This run uses the ASAP7 PDK with modified .lib files. The gates' delay, capacitance and power values were changed, so the results differ from those of the original ASAP7. The other PDK files (.lef, .gds, wire RC) are unchanged.

`config.mk`:
```
export PLATFORM = asap7
export DESIGN_NAME = irq_ctrl
export DESIGN_NICKNAME = d
export VERILOG_FILES = /design/src/rtl/irq_ctrl_pkg.sv /design/src/rtl/irq_prio_arb.sv /design/src/rtl/irq_ctrl.sv
export SDC_FILE = /design/constraint.sdc
export NUM_CORES = 1
export LEC_CHECK = 0
export ABC_AREA = 1
export BUFFER_PORTS_ARGS = -buffer_cell BUFx4_ASAP7_75t_R
export CORE_MARGIN = 3
export CORE_UTILIZATION = 35
export CORNER = TC
export DETAILED_ROUTE_END_ITERATION = 10
export HOLD_SLACK_MARGIN = 10.0
export SYNTH_ARGS = -nofsm -noshare
export SYNTH_HDL_FRONTEND = slang
export SYNTH_SLANG_ARGS = --single-unit
export TC_NLDM_LIB_FILES = /design/modified/asap7sc7p5t_AO_RVT_TT_nldm_211120.lib /design/modified/asap7sc7p5t_INVBUF_RVT_TT_nldm_220122.lib /design/modified/asap7sc7p5t_OA_RVT_TT_nldm_211120.lib /design/modified/asap7sc7p5t_SIMPLE_RVT_TT_nldm_211120.lib /design/modified/asap7sc7p5t_SEQ_RVT_TT_nldm_220123.lib
```
`constraint.sdc`:
```
# times in ps, capacitances in fF
create_clock -name clk -period 240 [get_ports clk]
set_input_delay 12 -clock clk [delete_from_list [all_inputs] [get_ports clk]]
set_output_delay 12 -clock clk [all_outputs]
set_load 0.5 [all_outputs]
```
`src/rtl/irq_ctrl_pkg.sv`:
```
// -----------------------------------------------------------------------------
// irq_ctrl_pkg
// Shared definitions for the interrupt controller:
//   - state_t : handshake FSM states (IDLE, PRESENT, SERVICE)
//   - id_w()  : width of an interrupt index for n sources, never below 1
//   - MAX_SRC : largest supported number of interrupt sources
// -----------------------------------------------------------------------------
package irq_ctrl_pkg;

  localparam int MAX_SRC = 64;

  typedef enum logic [1:0] {
    IDLE    = 2'd0,
    PRESENT = 2'd1,
    SERVICE = 2'd2
  } state_t;

  function automatic int id_w(input int n);
    return (n <= 2) ? 1 : $clog2(n);
  endfunction

endpackage

```
`src/rtl/irq_prio_arb.sv`:
```
// -----------------------------------------------------------------------------
// irq_prio_arb
// Combinational arbiter that picks one interrupt source from the candidate
// vector.
//   Default build     : fixed priority, where the highest set index wins and
//                       last_id is ignored.
//   IRQ_CTRL_RR_EN    : round robin. The search runs circularly downward from
//                       last_id-1, which makes the most recently granted
//                       source the lowest priority.
// Ports:
//   cand      in  NUM_SRC  pending & ~mask
//   last_id   in  ID_W     index of the most recently acknowledged source
//   sel_id    out ID_W     selected index (0 when nothing is selected)
//   sel_valid out 1        at least one candidate exists
// -----------------------------------------------------------------------------
module irq_prio_arb
  import irq_ctrl_pkg::*;
#(
  parameter  int NUM_SRC = 8,
  localparam int ID_W    = id_w(NUM_SRC)
) (
  input  logic [NUM_SRC-1:0] cand,
  input  logic [ID_W-1:0]    last_id,
  output logic [ID_W-1:0]    sel_id,
  output logic               sel_valid
);

  assign sel_valid = |cand;

`ifdef IRQ_CTRL_RR_EN
  // The loop walks from the farthest offset to the nearest one, so the last
  // hit to be written is the source closest below last_id. Offset NUM_SRC
  // maps back onto last_id itself, so that source is searched last.
  always_comb begin
    int idx;
    idx    = 0;
    sel_id = '0;
    for (int off = NUM_SRC; off >= 1; off--) begin
      idx = int'(last_id) + NUM_SRC - off;
      if (idx >= NUM_SRC) idx = idx - NUM_SRC;
      if (cand[idx]) sel_id = ID_W'(idx);
    end
  end
`else
  logic unused_last_id;
  assign unused_last_id = ^last_id;

  // Ascending scan: the last assignment comes from the highest set index.
  always_comb begin
    sel_id = '0;
    for (int i = 0; i < NUM_SRC; i++) begin
      if (cand[i]) sel_id = ID_W'(i);
    end
  end
`endif

endmodule

```
`src/rtl/irq_ctrl.sv`:
```
// -----------------------------------------------------------------------------
// irq_ctrl
// Parametrised interrupt controller. Rising edges on irq_req are latched into
// a pending register. Masked sources still become pending, but they are not
// eligible for selection. The winning source is presented to the handler
// through a registered claim (irq_ack) and end-of-interrupt (eoi) handshake.
// The optional macro IRQ_CTRL_RR_EN selects round-robin arbitration instead of
// fixed priority, where the highest index wins.
// Ports:
//   clk         in  1        clock
//   rst_n       in  1        synchronous active-low reset
//   irq_req     in  NUM_SRC  interrupt lines; a rising edge is a request
//   mask_we     in  1        mask write strobe
//   mask_wdata  in  NUM_SRC  new mask value (1 = disabled)
//   irq_valid   out 1        interrupt presented
//   irq_id      out ID_W     presented source index
//   irq_ack     in  1        handler claims the presented interrupt
//   eoi         in  1        handler has finished servicing
//   busy        out 1        an interrupt is in service
//   pending     out NUM_SRC  pending register
//   mask        out NUM_SRC  mask register
// -----------------------------------------------------------------------------
module irq_ctrl
  import irq_ctrl_pkg::*;
#(
  parameter  int NUM_SRC = 8,
  localparam int ID_W    = id_w(NUM_SRC)
) (
  input  logic               clk,
  input  logic               rst_n,
  input  logic [NUM_SRC-1:0] irq_req,
  input  logic               mask_we,
  input  logic [NUM_SRC-1:0] mask_wdata,
  output logic               irq_valid,
  output logic [ID_W-1:0]    irq_id,
  input  logic               irq_ack,
  input  logic               eoi,
  output logic               busy,
  output logic [NUM_SRC-1:0] pending,
  output logic [NUM_SRC-1:0] mask
);

  state_t             state_q, state_d;
  logic [NUM_SRC-1:0] pending_q, pending_d;
  logic [NUM_SRC-1:0] mask_q, mask_d;
  logic [NUM_SRC-1:0] irq_prev_q, irq_prev_d;
  logic [ID_W-1:0]    irq_id_q, irq_id_d;
  logic               irq_valid_q, irq_valid_d;
  logic               busy_q, busy_d;

  logic [NUM_SRC-1:0] set_vec;
  logic [NUM_SRC-1:0] clr_vec;
  logic [NUM_SRC-1:0] cand;
  logic [ID_W-1:0]    sel_id;
  logic               sel_valid;
  logic [ID_W-1:0]    last_id;
  logic               ack_taken;

  assign set_vec   = irq_req & ~irq_prev_q;
  assign cand      = pending_q & ~mask_q;
  assign ack_taken = (state_q == PRESENT) && irq_ack;

  irq_prio_arb #(.NUM_SRC(NUM_SRC)) u_arb (
    .cand      (cand),
    .last_id   (last_id),
    .sel_id    (sel_id),
    .sel_valid (sel_valid)
  );

`ifdef IRQ_CTRL_RR_EN
  logic [ID_W-1:0] last_id_q, last_id_d;

  assign last_id_d = ack_taken ? irq_id_q : last_id_q;
  assign last_id   = last_id_q;

  always_ff @(posedge clk) begin
    if (!rst_n) last_id_q <= ID_W'(NUM_SRC - 1);
    else        last_id_q <= last_id_d;
  end
`else
  assign last_id = '0;
`endif

  // NOTE: every signal written here receives a default assignment first, so
  // no path through the case statement can infer a latch.
  always_comb begin
    state_d  = state_q;
    irq_id_d = irq_id_q;
    clr_vec  = '0;
    unique case (state_q)
      IDLE: begin
        if (sel_valid) begin
          irq_id_d = sel_id;
          state_d  = PRESENT;
        end
      end
      // irq_id is frozen here. Mask writes and new arrivals cannot change it.
      // An ack takes precedence over a simultaneous eoi.
      PRESENT: begin
        if (irq_ack) begin
          clr_vec[irq_id_q] = 1'b1;
          state_d           = SERVICE;
        end
      end
      SERVICE: begin
        if (eoi) state_d = IDLE;
      end
      default: state_d = IDLE;
    endcase

    // OR-ing the set vector last means a new edge wins over a same-cycle clear.
    pending_d   = (pending_q & ~clr_vec) | set_vec;
    mask_d      = mask_we ? mask_wdata : mask_q;
    irq_prev_d  = irq_req;
    irq_valid_d = (state_d == PRESENT);
    busy_d      = (state_d == SERVICE);
  end

  // NOTE: sequential state uses non-blocking assignments only, so every flop
  // samples the pre-edge values no matter what order the statements are in.
  always_ff @(posedge clk) begin
    if (!rst_n) begin
      state_q     <= IDLE;
      pending_q   <= '0;
      mask_q      <= '1;
      irq_prev_q  <= '0;
      irq_id_q    <= '0;
      irq_valid_q <= 1'b0;
      busy_q      <= 1'b0;
    end else begin
      state_q     <= state_d;
      pending_q   <= pending_d;
      mask_q      <= mask_d;
      irq_prev_q  <= irq_prev_d;
      irq_id_q    <= irq_id_d;
      irq_valid_q <= irq_valid_d;
      busy_q      <= busy_d;
    end
  end

  assign irq_valid = irq_valid_q;
  assign irq_id    = irq_id_q;
  assign busy      = busy_q;
  assign pending   = pending_q;
  assign mask      = mask_q;

endmodule

```
`asap7_excerpts/config.mk`:
```
# From asap7/config.mk (excerpt)
# A value set with ?= is a default, which the design's own settings replace.
export DONT_USE_CELLS          = *x1p*_ASAP7* *xp*_ASAP7*
export DONT_USE_CELLS          += SDF* ICG*
export IO_PLACER_H             ?= M4
export IO_PLACER_V             ?= M5
export MIN_ROUTING_LAYER       ?= M2
export MIN_CLK_ROUTING_LAYER   ?= M4
export MAX_ROUTING_LAYER       ?= M7
```
`asap7_excerpts/tech.lef`:
```
# From asap7/lef/asap7_tech_1x_201209.lef (excerpt)
LAYER M2
  TYPE ROUTING ;
  DIRECTION HORIZONTAL ;
  WIDTH 0.018 ;
  PITCH 0.045 0.036 ;
END M2
LAYER M3
  TYPE ROUTING ;
  DIRECTION VERTICAL ;
  PITCH 0.036 ;
  WIDTH 0.018 ;
END M3
LAYER M4
  TYPE ROUTING ;
  DIRECTION HORIZONTAL ;
  PITCH 0.048 ;
  WIDTH 0.024 ;
END M4
LAYER M5
  TYPE ROUTING ;
  DIRECTION VERTICAL ;
  PITCH 0.048 ;
  WIDTH 0.024 ;
END M5
LAYER M6
  TYPE ROUTING ;
  DIRECTION HORIZONTAL ;
  PITCH 0.064 ;
  WIDTH 0.032 ;
END M6
LAYER M7
  TYPE ROUTING ;
  DIRECTION VERTICAL ;
  PITCH 0.064 ;
  WIDTH 0.032 ;
  TYPE ROUTING ;
  DIRECTION VERTICAL ;
END M7
# From asap7/lef/asap7sc7p5t_28_R_1x_220121a.lef (excerpt)
SITE asap7sc7p5t
  CLASS CORE ;
  SIZE 0.054 BY 0.270 ;
END asap7sc7p5t
```
`asap7_excerpts/setRC.tcl`:
```
# From asap7/setRC.tcl (excerpt)
# Resistance in kohm and capacitance in fF, per um of wire. Final timing uses extracted values instead.
set_layer_rc -layer M2 -resistance 4.62311E-02 -capacitance 1.84542E-01
set_layer_rc -layer M3 -resistance 3.63251E-02 -capacitance 1.53955E-01
set_layer_rc -layer M4 -resistance 2.03083E-02 -capacitance 1.89434E-01
set_layer_rc -layer M5 -resistance 1.93005E-02 -capacitance 1.71593E-01
set_layer_rc -layer M6 -resistance 1.18619E-02 -capacitance 1.76146E-01
set_layer_rc -layer M7 -resistance 1.25311E-02 -capacitance 1.47030E-01
set_wire_rc -signal -resistance 3.23151E-02 -capacitance 1.73323E-01
set_wire_rc -clock -resistance 5.13971E-02 -capacitance 1.44549E-01
```
`asap7_excerpts/modified/cells.lib`:
```
/* modified .lib: these are not the original PDK's values */
/* Excerpt of the modified library that the flow read. It holds, for a selection of cell families,
   the type with the most instances after synthesis (run 1). It also covers part of the worst setup
   path after layout (run 1). Delay tables are given for some arcs of that path, cut to the rows and
   columns near its slews and loads. Further tables are examples, with their first few index points
   only. All files have the units and conditions of the first. Other cells, attributes and tables
   are omitted. */
/* /design/modified/asap7sc7p5t_AO_RVT_TT_nldm_211120.lib (modified) */
library (asap7sc7p5t_AO_RVT_TT_nldm_211120) {
  delay_model : table_lookup;
  capacitive_load_unit (1,ff);
  leakage_power_unit : "1pW";
  time_unit : "1ps";
  voltage_unit : "1V";
  input_threshold_pct_fall : 50;
  input_threshold_pct_rise : 50;
  nom_voltage : 0.7;
  output_threshold_pct_fall : 50;
  output_threshold_pct_rise : 50;
  slew_lower_threshold_pct_fall : 10;
  slew_lower_threshold_pct_rise : 10;
  slew_upper_threshold_pct_fall : 90;
  slew_upper_threshold_pct_rise : 90;
  lu_table_template (delay_template_7x7_x1) {
    variable_1 : input_net_transition;
    variable_2 : total_output_net_capacitance;
  }
  power_lut_template (power_template_7x7_x1) {
    variable_1 : input_transition_time;
    variable_2 : total_output_net_capacitance;
  }
  cell (AOI21x1_ASAP7_75t_R) {
    area : 0.11664;
    leakage_power () {
      value : 189.169;
    }
    pin (Y) {
      direction : output;
      function : "(!A1 * !B) + (!A2 * !B)";
      timing () {
        related_pin : "A1";
        timing_sense : negative_unate;
        timing_type : combinational;
        cell_rise (delay_template_7x7_x1) {
          index_1 ("10, 20, 40");
          index_2 ("2.88, 5.76, 11.52");
          values ( \
            "17.3645, 27.2818, 46.939", \
            "19.5865, 29.5988, 49.3236", \
            "23.8181, 34.1066, 53.8962" \
          );
        }
      }
      internal_power () {
        related_pin : "B";
        when : "(!A1 * !A2)";
        rise_power (power_template_7x7_x1) {
          index_1 ("5, 10, 20");
          index_2 ("0.36, 0.72, 1.44");
          values ( \
            "0.205462, 0.208659, 0.21256", \
            "0.200809, 0.204785, 0.208382", \
            "0.200597, 0.200547, 0.201795" \
          );
        }
      }
    }
    pin (A1) {
      direction : input;
      capacitance : 1.2349;
      rise_capacitance : 1.2197;
      fall_capacitance : 1.2349;
    }
    pin (A2) {
      direction : input;
      capacitance : 1.06925;
      rise_capacitance : 1.06925;
      fall_capacitance : 1.06834;
    }
    pin (B) {
      direction : input;
      capacitance : 1.25915;
      rise_capacitance : 1.25915;
      fall_capacitance : 1.25696;
    }
  }
}
/* /design/modified/asap7sc7p5t_INVBUF_RVT_TT_nldm_220122.lib (modified) */
library (asap7sc7p5t_INVBUF_RVT_TT_nldm_211120) {
  lu_table_template (delay_template_7x7_x1) {
    variable_1 : input_net_transition;
    variable_2 : total_output_net_capacitance;
  }
  power_lut_template (power_template_7x7_x1) {
    variable_1 : input_transition_time;
    variable_2 : total_output_net_capacitance;
  }
  cell (BUFx2_ASAP7_75t_R) {
    area : 0.0729;
    leakage_power () {
      value : 152.797;
    }
    pin (Y) {
      direction : output;
      function : "A";
      timing () {
        related_pin : "A";
        timing_sense : positive_unate;
        timing_type : combinational;
        cell_rise (delay_template_7x7_x1) {
          index_1 ("5, 10, 20");
          index_2 ("1.44, 2.88, 5.76");
          values ( \
            "12.3402, 14.7562, 19.1099", \
            "13.6355, 16.0008, 20.4342", \
            "15.9895, 18.3708, 22.7053" \
          );
        }
      }
    }
    pin (A) {
      direction : input;
      capacitance : 0.571679;
      rise_capacitance : 0.571679;
      fall_capacitance : 0.571626;
    }
  }
  cell (INVx1_ASAP7_75t_R) {
    area : 0.04374;
    leakage_power () {
      value : 41.9502;
    }
    pin (Y) {
      direction : output;
      function : "!A";
      internal_power () {
        related_pin : "A";
        rise_power (power_template_7x7_x1) {
          index_1 ("5, 10");
          index_2 ("0.72, 1.44");
          values ( \
            "0.105771, 0.108539", \
            "0.101126, 0.103737" \
          );
        }
      }
    }
    pin (A) {
      direction : input;
      capacitance : 0.830704;
      rise_capacitance : 0.830704;
      fall_capacitance : 0.830327;
    }
  }
  cell (INVx2_ASAP7_75t_R) {
    area : 0.05832;
    pin (Y) {
      direction : output;
      function : "!A";
      timing () {
        related_pin : "A";
        timing_sense : negative_unate;
        timing_type : combinational;
        cell_rise (delay_template_7x7_x1) {
          index_1 ("10, 20, 40");
          index_2 ("1.44, 2.88, 5.76");
          values ( \
            "5.1332, 6.93619, 10.5033", \
            "6.86383, 9.1879, 12.8839", \
            "9.21872, 12.4518, 17.2429" \
          );
        }
      }
    }
    pin (A) {
      direction : input;
      capacitance : 1.59837;
      rise_capacitance : 1.59837;
      fall_capacitance : 1.59676;
    }
  }
}
/* /design/modified/asap7sc7p5t_OA_RVT_TT_nldm_211120.lib (modified) */
library (asap7sc7p5t_OA_RVT_TT_nldm_211120) {
  lu_table_template (delay_template_7x7_x1) {
    variable_1 : input_net_transition;
    variable_2 : total_output_net_capacitance;
  }
  cell (OA21x2_ASAP7_75t_R) {
    area : 0.10206;
    pin (Y) {
      direction : output;
      function : "(A1 * B) + (A2 * B)";
      timing () {
        related_pin : "A1";
        timing_sense : positive_unate;
        timing_type : combinational;
        cell_rise (delay_template_7x7_x1) {
          index_1 ("40, 80");
          index_2 ("1.44, 2.88");
          values ( \
            "31.1065, 34.7673", \
            "38.7009, 42.4601" \
          );
        }
      }
    }
    pin (A1) {
      direction : input;
      capacitance : 0.759917;
      rise_capacitance : 0.749589;
      fall_capacitance : 0.759917;
    }
    pin (A2) {
      direction : input;
      capacitance : 0.801301;
      rise_capacitance : 0.799976;
      fall_capacitance : 0.801301;
    }
    pin (B) {
      direction : input;
      capacitance : 0.784536;
      rise_capacitance : 0.784536;
      fall_capacitance : 0.774202;
    }
  }
  cell (OAI21x1_ASAP7_75t_R) {
    area : 0.11664;
    leakage_power () {
      value : 117.671;
    }
    pin (Y) {
      direction : output;
      function : "(!A1 * !A2) + (!B)";
    }
    pin (A1) {
      direction : input;
      capacitance : 1.52399;
      rise_capacitance : 1.52399;
      fall_capacitance : 1.50296;
    }
    pin (A2) {
      direction : input;
      capacitance : 1.30492;
      rise_capacitance : 1.30492;
      fall_capacitance : 1.30482;
    }
    pin (B) {
      direction : input;
      capacitance : 1.71345;
      rise_capacitance : 1.71051;
      fall_capacitance : 1.71345;
    }
  }
}
/* /design/modified/asap7sc7p5t_SIMPLE_RVT_TT_nldm_211120.lib (modified) */
library (asap7sc7p5t_SIMPLE_RVT_TT_nldm_211120) {
  lu_table_template (delay_template_7x7_x1) {
    variable_1 : input_net_transition;
    variable_2 : total_output_net_capacitance;
  }
  cell (AND2x2_ASAP7_75t_R) {
    area : 0.08748;
    leakage_power () {
      value : 160.271;
    }
    pin (Y) {
      direction : output;
      function : "(A * B)";
      timing () {
        related_pin : "A";
        timing_sense : positive_unate;
        timing_type : combinational;
        cell_rise (delay_template_7x7_x1) {
          index_1 ("5, 10, 20");
          index_2 ("1.44, 2.88");
          values ( \
            "15.6973, 18.5918", \
            "16.6758, 19.5616", \
            "18.5406, 21.4215" \
          );
        }
      }
    }
    pin (A) {
      direction : input;
      capacitance : 0.589658;
      rise_capacitance : 0.589658;
      fall_capacitance : 0.573526;
    }
    pin (B) {
      direction : input;
      capacitance : 0.642113;
      rise_capacitance : 0.64175;
      fall_capacitance : 0.642113;
    }
  }
  cell (NAND2x1_ASAP7_75t_R) {
    area : 0.08748;
    leakage_power () {
      value : 106.746;
    }
    pin (Y) {
      direction : output;
      function : "(!A) + (!B)";
      timing () {
        related_pin : "A";
        timing_sense : negative_unate;
        timing_type : combinational;
        cell_rise (delay_template_7x7_x1) {
          index_1 ("5, 10");
          index_2 ("0.72, 1.44");
          values ( \
            "10.1696, 13.0745", \
            "11.8506, 14.8509" \
          );
        }
      }
    }
    pin (A) {
      direction : input;
      capacitance : 0.980281;
      rise_capacitance : 0.980281;
      fall_capacitance : 0.944431;
    }
    pin (B) {
      direction : input;
      capacitance : 0.980428;
      rise_capacitance : 0.978955;
      fall_capacitance : 0.980428;
    }
  }
  cell (NOR2x1_ASAP7_75t_R) {
    area : 0.08748;
    leakage_power () {
      value : 100.937;
    }
    pin (Y) {
      direction : output;
      function : "(!A * !B)";
    }
    pin (A) {
      direction : input;
      capacitance : 1.01137;
      rise_capacitance : 0.97338;
      fall_capacitance : 1.01137;
    }
    pin (B) {
      direction : input;
      capacitance : 1.02735;
      rise_capacitance : 1.02735;
      fall_capacitance : 1.02486;
    }
  }
  cell (NOR2x2_ASAP7_75t_R) {
    area : 0.1458;
    pin (Y) {
      direction : output;
      function : "(!A * !B)";
      timing () {
        related_pin : "A";
        timing_sense : negative_unate;
        timing_type : combinational;
        cell_rise (delay_template_7x7_x1) {
          index_1 ("40, 80");
          index_2 ("2.88, 5.76");
          values ( \
            "14.4721, 19.3089", \
            "18.2689, 24.3204" \
          );
        }
      }
    }
    pin (A) {
      direction : input;
      capacitance : 1.9501;
      rise_capacitance : 1.88127;
      fall_capacitance : 1.9501;
    }
    pin (B) {
      direction : input;
      capacitance : 2.07134;
      rise_capacitance : 2.07134;
      fall_capacitance : 2.06396;
    }
  }
}
/* /design/modified/asap7sc7p5t_SEQ_RVT_TT_nldm_220123.lib (modified) */
library (asap7sc7p5t_SEQ_RVT_TT_nldm_220123) {
  lu_table_template (delay_template_7x7) {
    variable_1 : input_net_transition;
    variable_2 : total_output_net_capacitance;
  }
  power_lut_template (passive_power_template_7x1) {
    variable_1 : input_transition_time;
  }
  cell (DFFHQNx1_ASAP7_75t_R) {
    area : 0.2916;
    leakage_power () {
      value : 298.658;
    }
    pin (QN) {
      direction : output;
      function : "IQN";
      timing () {
        related_pin : "CLK";
        timing_sense : non_unate;
        timing_type : rising_edge;
        cell_fall (delay_template_7x7) {
          index_1 ("10, 20, 40");
          index_2 ("2.88, 5.76");
          values ( \
            "66.7514, 80.4208", \
            "70.3497, 84.0225", \
            "76.5403, 90.2154" \
          );
        }
      }
    }
    pin (CLK) {
      direction : input;
      capacitance : 0.702609;
      rise_capacitance : 0.702211;
      fall_capacitance : 0.702609;
      internal_power () {
        when : "(!D * !QN)";
        fall_power (passive_power_template_7x1) {
          index_1 ("5, 10");
          values ( \
            "0.430378, 0.427804" \
          );
        }
      }
    }
    pin (D) {
      direction : input;
      capacitance : 0.827057;
      rise_capacitance : 0.827057;
      fall_capacitance : 0.822445;
    }
    ff (IQN,IQNN) {
      clocked_on : "CLK";
      next_state : "!D";
    }
  }
}
```
Results with the modified .lib:
* Yosys cells after proc, flatten, opt, wreduce, memory -nomap -nowiden *
Index checks and enable logic that the tools add are counted.

storage, ports and cells
  bits in registers = 31
  input port bits = 21
  output and inout port bits = 21
  word-level logic and storage cells = 39

cells by class
  magnitude comparators = 2
  eq/ne operators = 4
  muxes and demuxes = 15
  bitwise logic cells = 7
  reduce and logical (&&, ||, !) cells = 4

operators with widths
  kind                number
  $and 8x8->8         3
  $not 8->8           3
  $mux 8              2
  $mux 3              4
  $mux 2              5
  $or 8x8->8          1
  $reduce_or 8->1     1
  $pmux 2 s3          1
  $eq 2x1->1 const B  2
  $eq 2x2->1 const B  2
  $lt 3x4->1 const B  1
  $demux 1 s3         1
  $ge 3x1->1 const B  1
  $logic_not 2->1     1
  $mux 1              2
  $reduce_and 2->1    1
  $logic_and 1x1->1   1

* Depth between registers and ports, before layout *
Gate-level depths: netlist (run 1).

  word-level depth = 9
  gate-level depth with buffers = 9
  depth with buffers taken out = 9

* Cells and area by module *
A second synthesis (run 1) with hierarchy kept.

second synthesis, totals
  cell total of the unflattened synthesis = 188
  area total of the unflattened synthesis = 23.022 sq um

by module, submodules not included
  module        times used  cells each  area each (sq um)  seq. area each (sq um)
  irq_ctrl      1           173         21.520             8.456
  irq_prio_arb  1           15          1.502              0.000

* Worst setup path before layout (run 1) *
No wires, ideal clock.

  path kind = flip-flop to flip-flop
  start = register pending_q[3] (netlist: pending[3])
  end = register irq_valid_q (netlist: irq_valid)
  setup time = 22.1 ps
  arrival = 166.4 ps
  data required time = 217.9 ps
  path slack = 51.5 ps
  stages on the path, launching flop included = 6
  path buffers = 0
  period minus slack after synthesis = 188.5 ps
  cell sequence = DFFHQNx1 > NOR2x2 > NOR2x2 > AND2x4 > AOI21x1 > OA21x2

on the way
  longest elaborated chain between the ends = 5

RTL lines
  what                    line                text
  start, declared         irq_ctrl.sv:44      logic [NUM_SRC-1:0] pending_q, pending_d;
  start signal, assigned  irq_ctrl.sv:132     pending_q <= pending_d;
  $and 8x8->8             irq_ctrl.sv:60      assign cand = pending_q & ~mask_q;
  $reduce_or 8->1         irq_prio_arb.sv:28  assign sel_valid = |cand;
  $mux 2                  irq_ctrl.sv:92      if (sel_valid) begin
  $pmux 2 s3              irq_ctrl.sv:90      unique case (state_q)
  $eq 2x1->1              irq_ctrl.sv:115     irq_valid_d = (state_d == PRESENT);
  end signal, assigned    irq_ctrl.sv:136     irq_valid_q <= irq_valid_d;
  end, declared           irq_ctrl.sv:48      logic irq_valid_q, irq_valid_d;

No other way between the ends.
A chain may end at the register's enable or synchronous reset.

* Worst setup path after layout (run 1) *
  start = register pending_q[5] (netlist: pending[5])
  end = register irq_valid_q (netlist: irq_valid)

The elaborated chain is that of the path after synthesis.

* Cells and area after synthesis (run 1), for the excerpt's cell types *
cells by type
  cell type                     number  area (sq um)
  INVx1                         34      1.487
  DFFHQNx1                      29      8.456
  AOI21x1                       18      2.100
  NOR2x1                        14      1.225
  NOR2x2                        11      1.604
  AND2x2                        9       0.787
  INVx2                         5       0.292
  OAI21x1                       3       0.350
  OA21x2                        3       0.306
  BUFx2                         3       0.219
  NAND2x1                       2       0.175
  types not in the excerpt (9)  32      3.441
  total                         163     20.441

* Worst setup path after layout (run 1), arc by arc *
With extracted wires. A load is pins plus wire; the timer also models wire resistance, so a delay can differ from the table's value at that load.

launch
  path kind = flip-flop to flip-flop
  clock arrival at the launching flip-flop = 38.8 ps

arcs
  cell type  arc        edge in and out  input wire delay (ps)  input transition (ps)  output load (fF)  arc delay (ps)  arrival at the output (ps)
  DFFHQNx1   CLK to QN  rise to fall     0.0                    29.5                   4.94              82.6            121.5
  NOR2x2     A to Y     fall to rise     0.9                    55.9                   3.02              16.1            138.5
  NOR2x2     A to Y     rise to fall     0.3                    17.7                   2.65              10.7            149.5
  INVx2      A to Y     fall to rise     0.1                    11.3                   1.98              6.0             155.6
  NOR2x1     A to Y     rise to fall     0.2                    7.3                    2.15              10.2            166.0
  AOI21x1    A1 to Y    fall to rise     0.1                    14.2                   5.72              27.8            193.9
  OA21x2     A1 to Y    rise to rise     0.5                    51.3                   0.86              31.8            226.1

end of the path
  arrival = 226.2 ps
  data required time = 266.4 ps
  path slack = 40.2 ps

Results with the modified .lib:
==> out/metrics.cfg, run 1 <==
[setup_path]
slowest_delay_ps=83
crit_path_top_delay_cell=DFFHQNx1
reg2reg_from=pending[5]
crit_chain=NOR2x2 -> NOR2x2 -> INVx2 -> NOR2x1 -> AOI21x1 -> OA21x2
required_ps=266
reg2reg_depth=6
critical_path_arrival_ps=226
ff2ff_setup_slack_ps=40
reg2reg_to=irq_valid
end_kind=flop
crit_path_max_fanout=5
startpoint_type=flop
timing.critical_path.max_delay_family=flip-flops
path_buf_inv=1
worstSetupPathType=reg2reg
cpMostUsedCell=NOR2x2

[job]
maxCapViolations=0

[die]
num_io_pins=42
start_util=0.368
die_w_um=13.6
fp-row-count=27
die_area_um2=186
die_h_um=13.6
fp.coreArea_um2=55.5

[clock_tree]
clockRootBuffer=BUFx2
htreeDepth=2
cts_made_buffers=5
clock_latency_ps=40
cts_max_path_buffers=2
clkTransAtPathRegs_ps=30
cts_tree=built
clock-sinks=29
postCtsSetupBuffers=0

[detailed_routing]
wl_m2_um=163
dr.pass1.iters=3
drc=0
ant_nets=0
top_layer=M5
dr_wl_m3_um=242
wl_um=506
initialDrtViolationCount=28
wire_per_inst_um=1.58
via_per_inst=5.06
vias=1618
dr_wl_m4_um=49

[pwr]
pwr-share-clk=0.277
p_int_mw=0.184
p_sw_mw=0.151
combPwrFrac=0.322
switching_share=0.450
seqPwrFrac=0.401
power.density_mw_per_mm2=10900
power.leakage_nw=30.7
ir_worst_vdd_uv=2770

[worst_hold_path]
hold_path.class=in2reg
min_to=mask[0]
min-delay-start=mask_we
hold_depth=4

[timing]
drv_slew=0
hold_viol=0
setup_violations=0
fmax_mhz=5010
fin_crit_ps=200
fin_skew_ps=4.41
min_period_over_period=0.832
fin_tns_setup_ps=0
rsz0062_at_grt=no
max_slew_margin=0.744
layout_setup_ws_ps=40.2
worst_pin_slew_ps=81.9

[outcome]
outcome=complete, no violations

[place]
post_dp_cell_area_um2=25.9
io_buffers=41
hpwlAfterDp_um=397
place_ws_ps=41.4
gp_congestion=0.528
place_inst=254

[cells_and_area]
diodes=0
multiInputGateArea_um2=9.43
stdcell_count=320
syn_to_final_growth_pct=50.1
fillCellCount=296
nNetsFinal=286
design_area_um2=30.7
drive_gt1_frac=0.538
seq_area_um2=8.46

[yosys]
postSynth.asyncResetShare=0
syn-cell-area_um2=20.4
yosys_warnings=1
syn_area_per_cell_um2=0.125
ys.flop_type=DFFHQNx1
ys_ff_latch=29
ys_seq_area_frac=0.414
synth.net_count=184
synth.distinct_cells=20
syn-instance-count=163

[grt]
grt.total_usage=0.0342
grt_pass1_wl_um=782
grt_pass1_vias=1667
overflow=0
grt_start_max_net_pins=22

## worst max path at each step
stage                     cells after the start       start         to
after floorplan                               5  pending[3]  irq_valid
after global placement                        6  pending[5]  irq_valid
after detailed placement                      7  pending[5]  irq_id[1]
after CTS                                     6  pending[5]  irq_valid
after global routing                          6  pending[5]  irq_valid
final                                         6  pending[5]  irq_valid
## cell families after synthesis
family,count (synthesis),synth area share
and+or+nand+nor,45,0.235
buffers and inverters,49,0.125
DFF,29,0.414
AOI/OAI and AO/OA,40,0.226
## stage by stage
stage                     hold WS, ps  power, mW  utilization
after floorplan                  16.6      0.206            -
after global placement           35.1      0.234        0.466
after detailed placement         35.4      0.235        0.466
after CTS                        10.1      0.339        0.553
after global routing             12.0      0.351        0.553
final                            13.2      0.335        0.553
## final cells by class
| cell class | instances | area share |
|---|---|---|
| multi-input combinational | 85 | 0.307 |
| sequential | 29 | 0.276 |
| timing repair buffer | 99 | 0.274 |
| inverter | 45 | 0.0722 |
| tap | 54 | 0.0513 |
| clock buffer | 5 | 0.0119 |
| clock inverter | 3 | 0.00760 |
## registers in the layout, indices dropped and copies added, names as in the netlist
signal	count
irq_prev_q	8
mask	8
pending	8
irq_id	3
irq_valid	1
state_q	1
## Yosys cell counts (5+ instances only)
master	instances	area share
DFFHQNx1	29	0.41
INVx2	5	0.014
AOI21x1	18	0.10
INVx1	34	0.073
AO21x1	8	0.034
AOI22x1	8	0.057
AND2x2	9	0.039
NOR2x1	14	0.060
NOR2x2	11	0.078
INVx3	6	0.021
## layout by cell type (no fill, tap or decap), types with 5 or more instances in the layout
cell | synthesis | routed
AOI22x1 | 8 | 8
BUFx4 | 0 | 41
INVx3 | 6 | 8
NOR2x1 | 14 | 14
DFFHQNx1 | 29 | 29
NOR2x2 | 11 | 11
AND2x2 | 9 | 9
AOI21x1 | 18 | 18
INVx2 | 5 | 5
INVx1 | 34 | 34
BUFx2 | 3 | 63
AO21x1 | 8 | 8
## layer usage
layer,up-vias,global-route usage
M2,819,0.0543
M6,0,0
M5,0,0.0196
M3,59,0.0709
M7,-,0
M1,701,-
M4,39,0.0227
## power by group through the flow
| stage | combinational, mW | sequential [mW] | clock (mW) |
|---|---|---|---|
| floorplan | 0.0695 | 0.136 | 0 |
| global placement | 0.0956 | 0.138 | 0 |
| detailed placement | 0.0964 | 0.139 | 0 |
| CTS | 0.110 | 0.135 | 0.0949 |
| global route | 0.115 | 0.135 | 0.101 |
| finish | 0.108 | 0.135 | 0.0927 |
## worst min-delay path, cell delays in order
cell and delay (ps):
BUFx4 18, INVx1 22, AOI21x1 14, INVx1 5
## timing repair
| action | in CTS | in global routing |
|---|---|---|
| resized for setup | 0 | 0 |
| endpoints found under the hold margin | 29 | 0 |
| hold buffers | 58 | 0 |
No activity file was read; power rests on OpenSTA's default activity.
==> inputs of run 2 (changes only) <==
==> constraint.sdc (replaced) <==
# times in ps, capacitances in fF
create_clock -name clk -period 203 [get_ports clk]
set_input_delay 10.15 -clock clk [delete_from_list [all_inputs] [get_ports clk]]
set_output_delay 10.15 -clock clk [all_outputs]
set_load 0.5 [all_outputs]
Results with the modified .lib:
==> run 2 against run 1 <==
Total power increased by 32%. Critical path depth increased by 1. Global-route usage increased by 0.12 points. Sequential cell count unchanged. Cell area increased by 3.4%. Non-clock buffer count increased by 5. Via count decreased by 0.43%. Wire length decreased by 0.40%. Setup slack got worse by 28 ps.
==> out/metrics.cfg, run 2 (synthesis gave the netlist of run 1 again) <==
[setup_path]
worstSetupPathType=reg2reg
critical_path_arrival_ps=217
reg2reg_to=irq_valid
required_ps=229
worstSetupStartpoint=mask[7]
reg2reg_depth=7
ff2ff_setup_slack_ps=12
end_kind=flop
startpoint_type=flop
reg2reg_from=mask[7]
crit_path_max_fanout=5
endpoint=irq_valid

[pwr]
combPwrFrac=0.314
p_total_mw=0.443
p_sw_mw=0.171
pwr-share-clk=0.341
seqPwrFrac=0.345
power.leakage_nw=32.8
p_int_mw=0.272
switching_share=0.386
power.density_mw_per_mm2=14000
ir_worst_vdd_uv=4100

[die]
die_area_um2=186
die_w_um=13.6
fp-row-count=27
die_h_um=13.6
num_io_pins=42
start_util=0.368
fp.coreArea_um2=55.5

[place]
hpwlAfterDp_um=400
io_buffers=41
post_dp_cell_area_um2=26.7
place_inst=264
gp_congestion=0.518
place_ws_ps=11.7

[timing]
drv_slew=0
hold_viol=0
fmax_mhz=5240
holdWs_ps=18.2
fin_skew_ps=3.49
min_period_over_period=0.941
fin_crit_ps=191
setup_violations=0
layout_setup_ws_ps=12.0
worst_pin_slew_ps=62.8
max_slew_margin=0.804
fin_tns_setup_ps=0
rsz0062_at_grt=no

[detailed_routing]
wl_um=504
dr.pass1.iters=4
initialDrtViolationCount=48
vias=1611
via_per_inst=4.96
drc=0
ant_nets=0
wire_per_inst_um=1.55

[clock_tree]
cts_max_path_buffers=2
clkTransAtPathRegs_ps=27
cts_made_buffers=5
clock-sinks=29
clockRootBuffer=BUFx2
clock_latency_ps=38
htreeDepth=2
cts_tree=built
postCtsSetupBuffers=0

[cells_and_area]
final_cell_mix=BUFx2 (58), BUFx4 (41), INVx1 (34)
stdcell_count=325
nNetsFinal=291
design_area_um2=31.7
final_common_cell=BUFx2
drive_gt1_frac=0.546
utilization=0.572
syn_to_final_growth_pct=55.2
diodes=0

[job]
maxCapViolations=0

[outcome]
outcome=complete, no violations

[grt]
grt.total_usage=0.0354
overflow=0
grt_pass1_wl_um=803
grt_start_max_net_pins=22
grt_pass1_vias=1715

[worst_hold_path]
hold_path.class=in2reg

-- run 2: worst min-delay path by stage --
stage,to,start,depth (start not counted)
after global routing,irq_valid,irq_ack,5
final,irq_valid,irq_ack,5
after floorplan,irq_prev_q[0],rst_n,1
after global placement,irq_prev_q[6],irq_req[6],2
after detailed placement,irq_prev_q[6],irq_req[6],2
after CTS,mask[2],mask_we,4
-- run 2: cell type report --
type	count	area, µm²
clock buffer	8	1.12
fill	290	23.8
inverter	45	2.22
multi-input combinational	85	9.43
sequential	29	8.46
tap	54	1.57
timing repair buffer	104	8.92
-- run 2: per-layer routing --
| metal | routed length, µm | GRT usage |
|---|---|---|
| M7 | 0 | 0 |
| M6 | 0 | 0 |
| M5 | 49 | 0.0209 |
| M4 | 50 | 0.0232 |
| M3 | 241 | 0.0701 |
| M2 | 163 | 0.0597 |
-- run 2: repair_timing --
action                                 CTS  global route
hold buffers                            52             1
endpoints found under the hold margin   29             1
resized for setup                        0             0
-- run 2: power groups by stage --
stage	Combinational [mW]	Sequential (mW)	Clock [mW]
3_5_place_dp	0.127	0.158	0
3_3_place_gp	0.126	0.158	0
5_1_grt	0.149	0.154	0.159
2_1_floorplan	0.0821	0.161	0
4_1_cts	0.141	0.153	0.153
6_report	0.139	0.153	0.151
-- run 2: critical path, stage by stage (launching register included) --
cell      delay [ps]
DFFHQNx1          70
INVx3             10
NOR2x2            10
NOR2x2            12
INVx2              5
NOR2x1             9
AOI21x1           28
OA21x2            32
